### config.mk
export PLATFORM = asap7
export DESIGN_NAME = caliptra_ss_lc_pwr_seq
export DESIGN_NICKNAME = d
export VERILOG_FILES = /design/src/rtl/caliptra_ss_lc_pwr_seq.sv
export SDC_FILE = /design/constraint.sdc
export NUM_CORES = 1
export LEC_CHECK = 0
export BUFFER_PORTS_ARGS = -buffer_cell BUFx2_ASAP7_75t_R
export CAP_MARGIN = 5
export CELL_PAD_IN_SITES_DETAIL_PLACEMENT = 0
export CELL_PAD_IN_SITES_GLOBAL_PLACEMENT = 1
export CORE_MARGIN = 2
export CORE_UTILIZATION = 45
export CORNER = BC
export DETAILED_ROUTE_END_ITERATION = 6
export PLACE_DENSITY = 0.8
export SKIP_CTS_REPAIR_TIMING = 1
export SYNTH_ARGS = -nofsm -noshare
export SYNTH_HDL_FRONTEND = slang
export SYNTH_SLANG_ARGS = --single-unit
### constraint.sdc
# times in ps, capacitances in fF
create_clock -name clk -period 400 [get_ports clk]
set_clock_uncertainty 20 [all_clocks]
set_input_delay 40 -clock clk [delete_from_list [all_inputs] [get_ports clk]]
set_output_delay 40 -clock clk [all_outputs]
set_load 2 [all_outputs]
### src/rtl/caliptra_ss_lc_pwr_seq.sv
// Power-up / reset sequencer for the LC controller, plus the lc_tx clock-bypass handshake.
// state | meaning: IDLE no power, LC held in reset | DELAY settle before init | INIT init requested
//       | READY LC up | RESET LC reset pulse | ERROR init timed out, waiting for reset request
module caliptra_ss_lc_pwr_seq #(
    parameter int INIT_TIMEOUT = 4096,
    parameter int DELAY_W      = 16
) (
    input  logic               clk,
    input  logic               reset_n,
    input  logic               pwrgood_i,
    input  logic               rst_req_i,
    input  logic [DELAY_W-1:0] init_delay_i,
    input  logic [7:0]         rst_len_i,
    output logic               lc_init_o,
    input  logic               lc_done_i,
    output logic               lc_rst_no,
    input  logic [3:0]         clk_byp_req_i,
    input  logic [3:0]         byp_ack_dly_i,
    output logic [3:0]         clk_byp_ack_o,
    output logic               ready_o,
    output logic               timeout_err_o
);

    localparam logic [3:0] BYP_ON  = 4'b0101;
    localparam logic [3:0] BYP_OFF = 4'b1010;
    localparam int TO_W   = (INIT_TIMEOUT > 1) ? $clog2(INIT_TIMEOUT) : 1;
    localparam int CNT_W0 = (DELAY_W > TO_W) ? DELAY_W : TO_W;
    localparam int CNT_W  = (CNT_W0 > 8) ? CNT_W0 : 8;
    localparam logic [CNT_W-1:0] TO_TC   = CNT_W'(INIT_TIMEOUT - 1);
    localparam logic [CNT_W-1:0] CNT_MAX = '1;
    localparam logic [CNT_W-1:0] CNT_ONE = 1;

    typedef enum logic [2:0] {
        IDLE  = 3'd0,
        DELAY = 3'd1,
        INIT  = 3'd2,
        READY = 3'd3,
        RESET = 3'd4,
        ERROR = 3'd5
    } state_e;

    state_e             state_q, state_d;
    logic [CNT_W-1:0]   cnt_q, cnt_d, cnt_inc;
    logic [DELAY_W-1:0] dly_q, dly_d;
    logic [7:0]         len_q, len_d, len_tc;
    logic [3:0]         bcnt_q, bcnt_d;
    logic               lc_init_q, lc_init_d;
    logic               lc_rst_n_q, lc_rst_n_d;
    logic               ready_q, ready_d;
    logic               err_q, err_d;
    logic [3:0]         ack_q, ack_d;

    // A zero length still produces a one-cycle reset pulse.
    assign len_tc  = (len_q == 8'd0) ? 8'd0 : len_q - 8'd1;
    assign cnt_inc = (cnt_q == CNT_MAX) ? cnt_q : cnt_q + CNT_ONE;

    always_comb begin
        state_d = state_q;
        cnt_d   = cnt_inc;
        dly_d   = dly_q;
        len_d   = len_q;
        case (state_q)
            IDLE: begin
                cnt_d = '0;
                if (pwrgood_i) begin
                    state_d = DELAY;
                    dly_d   = init_delay_i;
                end
            end
            DELAY: begin
                if (rst_req_i) begin
                    state_d = RESET;
                    len_d   = rst_len_i;
                    cnt_d   = '0;
                end else if (cnt_q == CNT_W'(dly_q)) begin
                    state_d = INIT;
                    cnt_d   = '0;
                end
            end
            INIT: begin
                if (rst_req_i) begin
                    state_d = RESET;
                    len_d   = rst_len_i;
                    cnt_d   = '0;
                end else if (lc_done_i) begin
                    state_d = READY;
                end else if (cnt_q == TO_TC) begin
                    state_d = ERROR;
                end
            end
            READY, ERROR: begin
                if (rst_req_i) begin
                    state_d = RESET;
                    len_d   = rst_len_i;
                    cnt_d   = '0;
                end
            end
            RESET: begin
                if (cnt_q == CNT_W'(len_tc)) begin
                    state_d = DELAY;
                    dly_d   = init_delay_i;
                    cnt_d   = '0;
                end
            end
            default: state_d = IDLE;
        endcase
        // Loss of power overrides every other transition.
        if (!pwrgood_i) begin
            state_d = IDLE;
            cnt_d   = '0;
        end

        lc_init_d  = (state_d == INIT) || (state_d == READY);
        lc_rst_n_d = (state_d != IDLE) && (state_d != RESET);
        ready_d    = (state_d == READY);
        err_d      = (state_d == ERROR);

        if ((state_d == IDLE) || (state_d == RESET) || (clk_byp_req_i != BYP_ON)) begin
            bcnt_d = 4'd0;
            ack_d  = BYP_OFF;
        end else if (bcnt_q >= byp_ack_dly_i) begin
            bcnt_d = bcnt_q;
            ack_d  = BYP_ON;
        end else begin
            bcnt_d = bcnt_q + 4'd1;
            ack_d  = BYP_OFF;
        end
    end

    always_ff @(posedge clk or negedge reset_n) begin
        if (!reset_n) begin
            state_q    <= IDLE;
            cnt_q      <= '0;
            dly_q      <= '0;
            len_q      <= '0;
            bcnt_q     <= 4'd0;
            lc_init_q  <= 1'b0;
            lc_rst_n_q <= 1'b0;
            ready_q    <= 1'b0;
            err_q      <= 1'b0;
            ack_q      <= BYP_OFF;
        end else begin
            state_q    <= state_d;
            cnt_q      <= cnt_d;
            dly_q      <= dly_d;
            len_q      <= len_d;
            bcnt_q     <= bcnt_d;
            lc_init_q  <= lc_init_d;
            lc_rst_n_q <= lc_rst_n_d;
            ready_q    <= ready_d;
            err_q      <= err_d;
            ack_q      <= ack_d;
        end
    end

    assign lc_init_o     = lc_init_q;
    assign lc_rst_no     = lc_rst_n_q;
    assign ready_o       = ready_q;
    assign timeout_err_o = err_q;
    assign clk_byp_ack_o = ack_q;

endmodule
==> out/qor.txt, run 1 <==
Slowest Stage Delay on Critical Path - 65 ps
Clock Tree Root - BUFx2
FP Rows - 38
final wirelength - 965 µm
CTS tree - built
minimum clock period - 327.6 ps
Die X - 14.48 µm
critical path data required time - 420 ps
Hold WC Path Type - in2reg
DR DRC count - 0
Yosys top cell area share - 0.3989
GR Util All Layers - 0.05334
post-synthesis async set-or-reset flop share - 1.000
hold path cells - 3
cell taking the most area after synthesis - DFFASRHQNx1
layout cell share with drive strength beyond 1 - 0.3825
hold endpoint - lc_init_o
commonest non-fill, non-tap cell in the layout - BUFx2
FMAX - 3.052 GHz
total core area - 106.9 µm²
max_slew headroom - 0.4089
Final Wtd Congestion - 0.5683
Yosys warnings - 1
Syn Std Cell Area - 49.41 µm²
Peak VDD IR - 3458 µV
reg2reg start - len_q[1]
largest net degree at the start of global routing - 53
status - finished, final reports clean
final net count - 518
Worst Path Buf+Inv - 0
final number of setup-violating endpoints - 0
Pwr Density - 8523 nW/µm²
crit path cell chain - AND4x2 > AND4x1 > NOR3x1 > OR3x1 > OR5x1 > AO21x1 > OA211x2
Slew Limit Fails - 0
sequential share of the synthesized area - 0.3989
GRT overflow - 0
M3 track demand over resource - 0.1034
Synth Register Bits - 52
leak pwr - 29.09 nW
GR Util M2 - 0.1235
post-synth cell types - 36
CTS clk-pin slew, worst paths - 31 ps
Initial DRT Pass Iterations - 4
Max-cap violations - 0
first-pass GRT wire length - 1.503 mm
Top Usage Layer GRT - M2
slowest CP cell - DFFASRHQNx1
CTS Buf Count - 5
RSZ-0062 raised after global routing - no
CTS Sinks - 52
Startpoint Class - register
Vias per Instance - 6.354
CTS Buffer Depth - 2
Syn Inst Count - 355
Most used DFF post-synth - DFFASRHQNx1
HPWL Detailed - 705.5 µm
WL per Instance - 1.732 µm
Worst EP arrival - 348 ps
I/O pin total - 45
hold path startpoint - rst_req_i
Mapped Avg Cell Area - 0.1392 µm²
CP top delay family - simple AND/OR/NAND/NOR gates
Initial Util - 0.4621
Tot Pwr - 503.1 µW
maximum level of the CTS H-tree - 2
Final ANT Viol Nets - 0
Clock Latency Late Sink - 44 ps
CP max FO - 16
DIE AREA - 209.6 µm²
via count - 3539
Syn-to-layout area delta - 19.47%
ranking of synthesized cells by area - DFFASRHQNx1, XOR2x2, OAI22x1
r2r setup slk - 72 ps
terminus of the critical flop-to-flop path - cnt_q[10]
vias in the first global route - 3086
M4 GRT Util - 0.01363
setup TNS - 0 ps
Slew @ Worst Pin - 189.2 ps
Reg2Reg Depth - 7
commonest non-fill, non-tap cells in the layout - BUFx2, DFFASRHQNx1, TIEHIx1, INVx1
Fin. Hold Viols - 0
kind of critical path - reg2reg
Port-buffer cells - 44
# diodes - 0
drt first-iter violations - 83
die span in y - 14.48 µm
Crit. End Element - register
Final period util - 0.8190
-- registers in the layout (all words and copies together), names as in the netlist, 2 cells and up --
signal,count
dly_q,16
cnt_q,16
state_q,2
clk_byp_ack_o,2
bcnt_q,4
len_q,8
-- how the worst max path moves through the flow --
stage	cells past startpoint	from	slack (ps)	to
floorplan	10	len_q[0]	109	dly_q[10]
global placement	7	len_q[1]	84	cnt_q[10]
detailed placement	7	len_q[1]	80	cnt_q[10]
CTS	7	len_q[1]	77	cnt_q[10]
global route	7	len_q[1]	66	cnt_q[10]
finish	7	len_q[1]	72	cnt_q[10]
-- cell usage after synthesis, drive strengths merged, types with 11 or more instances --
cell and count:
AND3 13, OR2 22, NAND2 21, DFFASRHQN 52
AND2 12, OAI22 14, AO21 21, NOR2 14
BUF 26, INV 45, AND4 20, XOR2 19
OR3 11
-- metrics by stage --
stage | setup WS [ps] | area [µm²] | hold slack, ps | cells | utilization
detailed placement | 80.48 | 54.70 | 32.86 | 500 | 0.5116
finish | 72.39 | 59.03 | 4.809 | 557 | 0.5521
global route | 65.69 | 59.03 | 2.620 | 557 | 0.5521
global placement | 83.83 | 54.70 | 32.65 | 500 | 0.5116
CTS | 77.30 | 55.39 | -18.57 | 507 | 0.5180
floorplan | 108.5 | 51.64 | -5.792 | 406 | -
-- routing by layer --
layer	wire (µm)	vias up
M1	-	1404
M2	379	1940
M3	466	161
M4	67	34
M5	51	0
M6	0	0
M7	0	-
-- logic make-up after synthesis --
group	Yosys count	share of synthesized area
compound gates	69	0.1635
xor+xnor	25	0.08114
fa+ha+maj	3	0.007967
buf+inv	71	0.08764
flops	52	0.3989
other cells	1	0.0008852
simple gates	134	0.2600
-- final cells by class --
cell class | count | area [µm²]
Timing Repair Buffer | 94 | 6.853
Clock buffer | 6 | 0.5978
Multi-Input combinational cell | 231 | 25.33
Tie cell | 52 | 2.274
Inverter | 45 | 1.968
Fill cell | 601 | 47.90
Sequential cell | 52 | 19.71
Clock inverter | 1 | 0.08748
Tap cell | 76 | 2.216
-- worst min-delay path, stage by stage --
cell	delay [ps]
BUFx2	16
OR4x1	15
OAI21x1	10
-- report_power, final --
group / switching (mW) / total [mW] / internal [mW]
logic: 0.0892 / 0.202 / 0.113
clock network: 0.0627 / 0.0986 / 0.0359
registers: 0.0317 / 0.203 / 0.171
total: 0.184 / 0.503 / 0.320
Note: power is estimated with default switching activity, not from simulation.
==> inputs of run 2 (changes only) <==
CORE_UTILIZATION = 43   (was 45)
clock period = 280 ps   (was 400 ps; I/O delays follow)
==> run 2 against run 1 <==
Routed wire length up 9.9%. Fmax up 19%. First-iteration DRC count grew 3.6%. Utilization is 3.1 points higher. Power rose by 63%. Non-clock buffer count is 69 higher. Via count increased by 9.9%. Die area up 3.4%. Largest cell class unchanged. Highest routed layer unchanged.
==> out/qor.txt, run 2 (synthesis results as in run 1) <==
Vias per Instance - 6.183 (-2.7%)
commonest non-fill, non-tap cell in the layout - BUFx2
Final Wtd Congestion - 0.5572 (-2.0%)
Clock Latency Late Sink - 45 ps (about the same)
GR Util All Layers - 0.05515 (+0.001817)
commonest non-fill, non-tap cells in the layout - BUFx2, DFFASRHQNx1, TIEHIx1, INVx1, BUFx3
kind of critical path - reg2reg
DIE AREA - 216.6 µm² (+3.4%)
Fin. Hold Viols - 0 (unchanged)
Setup WS post-layout - 5.557 ps (-66.84 ps)
layout cell share with drive strength beyond 1 - 0.4646 (+0.08207)
leak pwr - 35.26 nW (+21%)
largest net degree at the start of global routing - 35 (-34%)
minimum clock period - 274.4 ps (-53.16 ps)
CTS Sinks - 52 (unchanged)
top flop regs - cnt_q x16, dly_q x16, len_q x8
via count - 3889 (+9.9%)
DR DRC count - 0 (unchanged)
drt first-iter violations - 86 (+3.6%)
WL per Instance - 1.687 µm (-2.6%)
placed cells - 536 (+7.2%)
vias in the first global route - 3249 (+5.3%)
CP max FO - 6 (-10)
Initial DRT Pass Iterations - 2 (-2)
final number of setup-violating endpoints - 0 (unchanged)
critical path data required time - 292 ps (-128 ps)
Initial Util - 0.4411 (-0.02099)
Final period util - 0.9802 (+0.1611)
Startpoint Class - register
Port-buffer cells - 44 (unchanged)
total core area - 112.0 µm² (+4.8%)
Pwr Density - 12580 nW/µm² (+48%)
RSZ-0062 raised after global routing - no
HPWL Detailed - 766.3 µm (+8.6%)
status - finished, final reports clean
die span in y - 14.72 µm (+1.7%)
Slew Limit Fails - 0 (unchanged)
Final Instance Count excl. Fillers - 629 (+13%)
first-pass GRT wire length - 1.577 mm (+4.9%)
worst slack, placed - 8.826 ps (-71.66 ps)
Syn-to-layout area delta - 32.25%
Clock Tree Root - BUFx4
Die X - 14.72 µm (+1.7%)
Slew @ Worst Pin - 98.71 ps (-90.45 ps)
Worst EP arrival - 286 ps (-62 ps)
maximum level of the CTS H-tree - 2 (unchanged)
final net count - 587 (+13%)
CTS Buffer Depth - 2 (unchanged)
GRT overflow - 0 (unchanged)
I/O pin total - 45 (unchanged)
Final ANT Viol Nets - 0 (unchanged)
# diodes - 0 (unchanged)
Max-cap violations - 0 (unchanged)
CTS clk-pin slew, worst paths - 22 ps (-9 ps)
CTS tree - built
Peak VDD IR - 4803 µV (+39%)
CTS Buf Count - 5 (unchanged)
Crit. End Element - register
FP Rows - 39 (+2.6%)
Hold WC Path Type - in2reg
final wirelength - 1.061 mm (+9.9%)
FMAX - 3.644 GHz (+19%)
max_slew headroom - 0.6915 (+0.2826)
[run 2: cell types whose count changed in the layout (fill, tap and decap cells not counted), moves of 3 or more]
| cell | previous run | this run |
|---|---|---|
| BUFx4 | 0 | 5 |
| BUFx6f | 0 | 3 |
| BUFx2 | 99 | 128 |
| BUFx3 | 0 | 32 |
[run 2: path summary, 6_finish.rpt]
check                      startpoint   endpoint  slack (ps)  cells after the start
max reg2reg                  len_q[4]   dly_q[2]           6                      8
max                          len_q[4]   dly_q[2]           6                      8
min                         rst_req_i  lc_init_o           2                      4
max in group asynchronous     reset_n  cnt_q[11]         190                      5
min in group asynchronous     reset_n  lc_rst_no           9                      5
min reg2reg                  dly_q[6]   dly_q[6]          34                      2
[run 2: final cells by class]
type,instances,area (µm²)
fill,600,46.67
multi-input combinational,231,25.47
sequential,52,19.71
timing repair buffer,163,12.57
tap,78,2.274
tie,52,2.274
inverter,45,1.968
clock buffer,7,0.9769
clock inverter,1,0.1021
[run 2: where the power goes]
| group | internal, mW | switching (mW) | total [mW] |
|---|---|---|---|
| clock network | 0.0943 | 0.0941 | 0.188 |
| logic | 0.201 | 0.159 | 0.360 |
| registers | 0.244 | 0.0294 | 0.273 |
[run 2: layer usage]
metal  GRT usage  wire, µm  share of wire
M6             0         0              0
M3        0.1093       536           0.51
M4       0.01487        79          0.074
M5       0.01935        50          0.047
M2        0.1259       394           0.37
M7             0         0              0
[run 2: stage by stage]
step / util / setup TNS (ps) / hold slack, ps / cell area [µm²] / power [mW]
2_1_floorplan: - / -47.49 / -17.79 / 51.64 / 0.5476
3_3_place_gp: 0.5170 / 0 / 19.94 / 57.91 / 0.5940
3_5_place_dp: 0.5170 / 0 / 20.10 / 57.91 / 0.5963
4_1_cts: 0.5266 / 0 / -30.65 / 58.99 / 0.7835
5_1_grt: 0.5834 / 0 / 1.549 / 65.35 / 0.8497
6_report: 0.5834 / 0 / 1.877 / 65.35 / 0.8218
[run 2: critical path, stage by stage, from the launching register on]
cell,delay (ps)
DFFASRHQNx1,54
AND4x1,32
AO22x1,23
XOR2x2,23
OR3x1,21
OR5x1,33
OA21x2,21
BUFx3,19
OAI22x1,12
==> inputs of run 3 (changes only) <==
BUFFER_PORTS_ARGS = -buffer_cell BUFx4_ASAP7_75t_R   (was -buffer_cell BUFx2_ASAP7_75t_R)
==> run 3 against run 2 <==
Design area is 0.54% higher. First-iteration DRC count up 10%. Combinational power is essentially flat. Hold slack better by 0.39 ps. Routed wire length is 0.66% lower. Global-route usage up 0.12 points. Setup slack about the same. Count of clock-buffer cells in the layout down 1. Utilization increased by 0.31 points. Via count barely moved. Sequential power about the same. Largest cell class unchanged. Largest power group unchanged.
==> out/qor.txt, run 3 (synthesis results as in run 1) <==
CP max FO - 6 (unchanged)
WL per Instance - 1.703 µm (+0.95%)
CTS Sinks - 52 (unchanged)
Initial DRT Pass Iterations - 2 (unchanged)
Die X - 14.72 µm (unchanged)
GRT overflow - 0 (unchanged)
Fillers - 598 (-0.33%)
Final ANT Viol Nets - 0 (unchanged)
setup TNS - 0 ps (unchanged)
first-pass GRT wire length - 1.611 mm (+2.2%)
r2r setup slk - 6 ps (about the same)
HPWL Detailed - 776.4 µm (+1.3%)
DR DRC count - 0 (unchanged)
I/O pin total - 45 (unchanged)
Startpoint Class - register
Vias per Instance - 6.284 (+1.6%)
worst slack, placed - 4.505 ps (-4.322 ps)
CTS Buffer Depth - 2 (unchanged)
leak pwr - 36.42 nW (+3.3%)
Worst EP arrival - 286 ps (about the same)
Crit. End Element - register
CTS tree - built
Post-Route Utilization - 0.5865 (+0.003124)
maximum level of the CTS H-tree - 2 (unchanged)
Initial Util - 0.4411 (unchanged)
status - finished, final reports clean
Slew Limit Fails - 0 (unchanged)
Fin. Hold Viols - 0 (unchanged)
top flop regs - cnt_q x16, dly_q x16, len_q x8
FP Rows - 39 (unchanged)
CTS Buf Count - 5 (unchanged)
final net count - 577 (-1.7%)
CTS clk-pin slew, worst paths - 23 ps (about the same)
GR Util All Layers - 0.05636 (+0.001209)
Clock Tree Root - BUFx4
FMAX - 3.644 GHz (about the same)
Setup WS post-layout - 5.539 ps (-0.01768 ps)
Final Wtd Congestion - 0.5508 (-1.1%)
DIE AREA - 216.6 µm² (unchanged)
kind of critical path - reg2reg
Syn-to-layout area delta - 32.96%
critical path data required time - 291 ps (about the same)
# diodes - 0 (unchanged)
Hold WC Path Type - in2reg
commonest non-fill, non-tap cell in the layout - BUFx2
Final period util - 0.9802 (about the same)
drt first-iter violations - 95 (+10%)
final number of setup-violating endpoints - 0 (unchanged)
minimum clock period - 274.5 ps (+0.01768 ps)
via count - 3890 (+0.026%)
total core area - 112.0 µm² (unchanged)
final wirelength - 1.054 mm (-0.66%)
Pwr Density - 11890 nW/µm² (-5.5%)
layout cell share with drive strength beyond 1 - 0.4547 (-0.009896)
Max-cap violations - 0 (unchanged)
Port-buffer cells - 44 (unchanged)
vias in the first global route - 3339 (+2.8%)
die span in y - 14.72 µm (unchanged)
RSZ-0062 raised after global routing - no
Clock Latency Late Sink - 45 ps (about the same)
max_slew headroom - 0.4308 (-0.2607)
Slew @ Worst Pin - 182.1 ps (+83.43 ps)
commonest non-fill, non-tap cells in the layout - BUFx2, DFFASRHQNx1, TIEHIx1, BUFx4, INVx1
Peak VDD IR - 5048 µV (+5.1%)
largest net degree at the start of global routing - 53 (+51%)
run 3: worst paths after layout:
kind                                 from                to  cells after the start
worst min-delay path            pwrgood_i          cnt_q[1]                      3
worst min register to register   cnt_q[0]          cnt_q[1]                      2
worst max register to register   len_q[1]          dly_q[2]                      9
min in group asynchronous         reset_n  clk_byp_ack_o[1]                      5
worst max-delay path             len_q[1]          dly_q[2]                      9
max in group asynchronous         reset_n        state_q[2]                      5
run 3: final cells by class:
cell class                 instances  area [µm²]  area share
multi-input combinational        232       25.59      0.3895
sequential                        52       19.71      0.3000
timing repair buffer             152       13.12      0.1997
tap                               78       2.274     0.03462
tie                               52       2.274     0.03462
inverter                          45       1.968     0.02996
clock buffer                       6      0.5832    0.008877
clock inverter                     2      0.1750    0.002663
run 3: routing by layer:
metal	global-route usage	routed length (µm)
M2	0.1218	392
M3	0.1185	527
M4	0.01413	78
M5	0.01935	55
M6	0	0
M7	0	0
run 3: power by group:
part / total [mW] / switching (mW) / internal [mW]
Combinational: 0.362 / 0.159 / 0.203
Clock: 0.146 / 0.0936 / 0.0528
Sequential: 0.273 / 0.0284 / 0.244
Total: 0.781 / 0.281 / 0.500
run 3: metrics by stage:
step | power, mW | area (µm²) | std cells | hold WS [ps]
6_report | 0.7808 | 65.70 | 619 | 2.270
5_1_grt | 0.8073 | 65.70 | 619 | -0.1619
4_1_cts | 0.7490 | 59.78 | 542 | -25.40
3_5_place_dp | 0.6039 | 59.02 | 534 | 25.85
3_3_place_gp | 0.6006 | 59.02 | 534 | 25.61
2_1_floorplan | 0.5476 | 51.64 | 406 | -17.79
run 3: worst max-delay path, cell delays in order, from the launching register on:
cell         delay, ps
DFFASRHQNx1         49
BUFx3               16
AND4x2              32
AND5x1              31
OR3x1               14
AOI21x1             13
OR5x1               32
OA21x2              21
BUFx3               20
OAI22x1             11
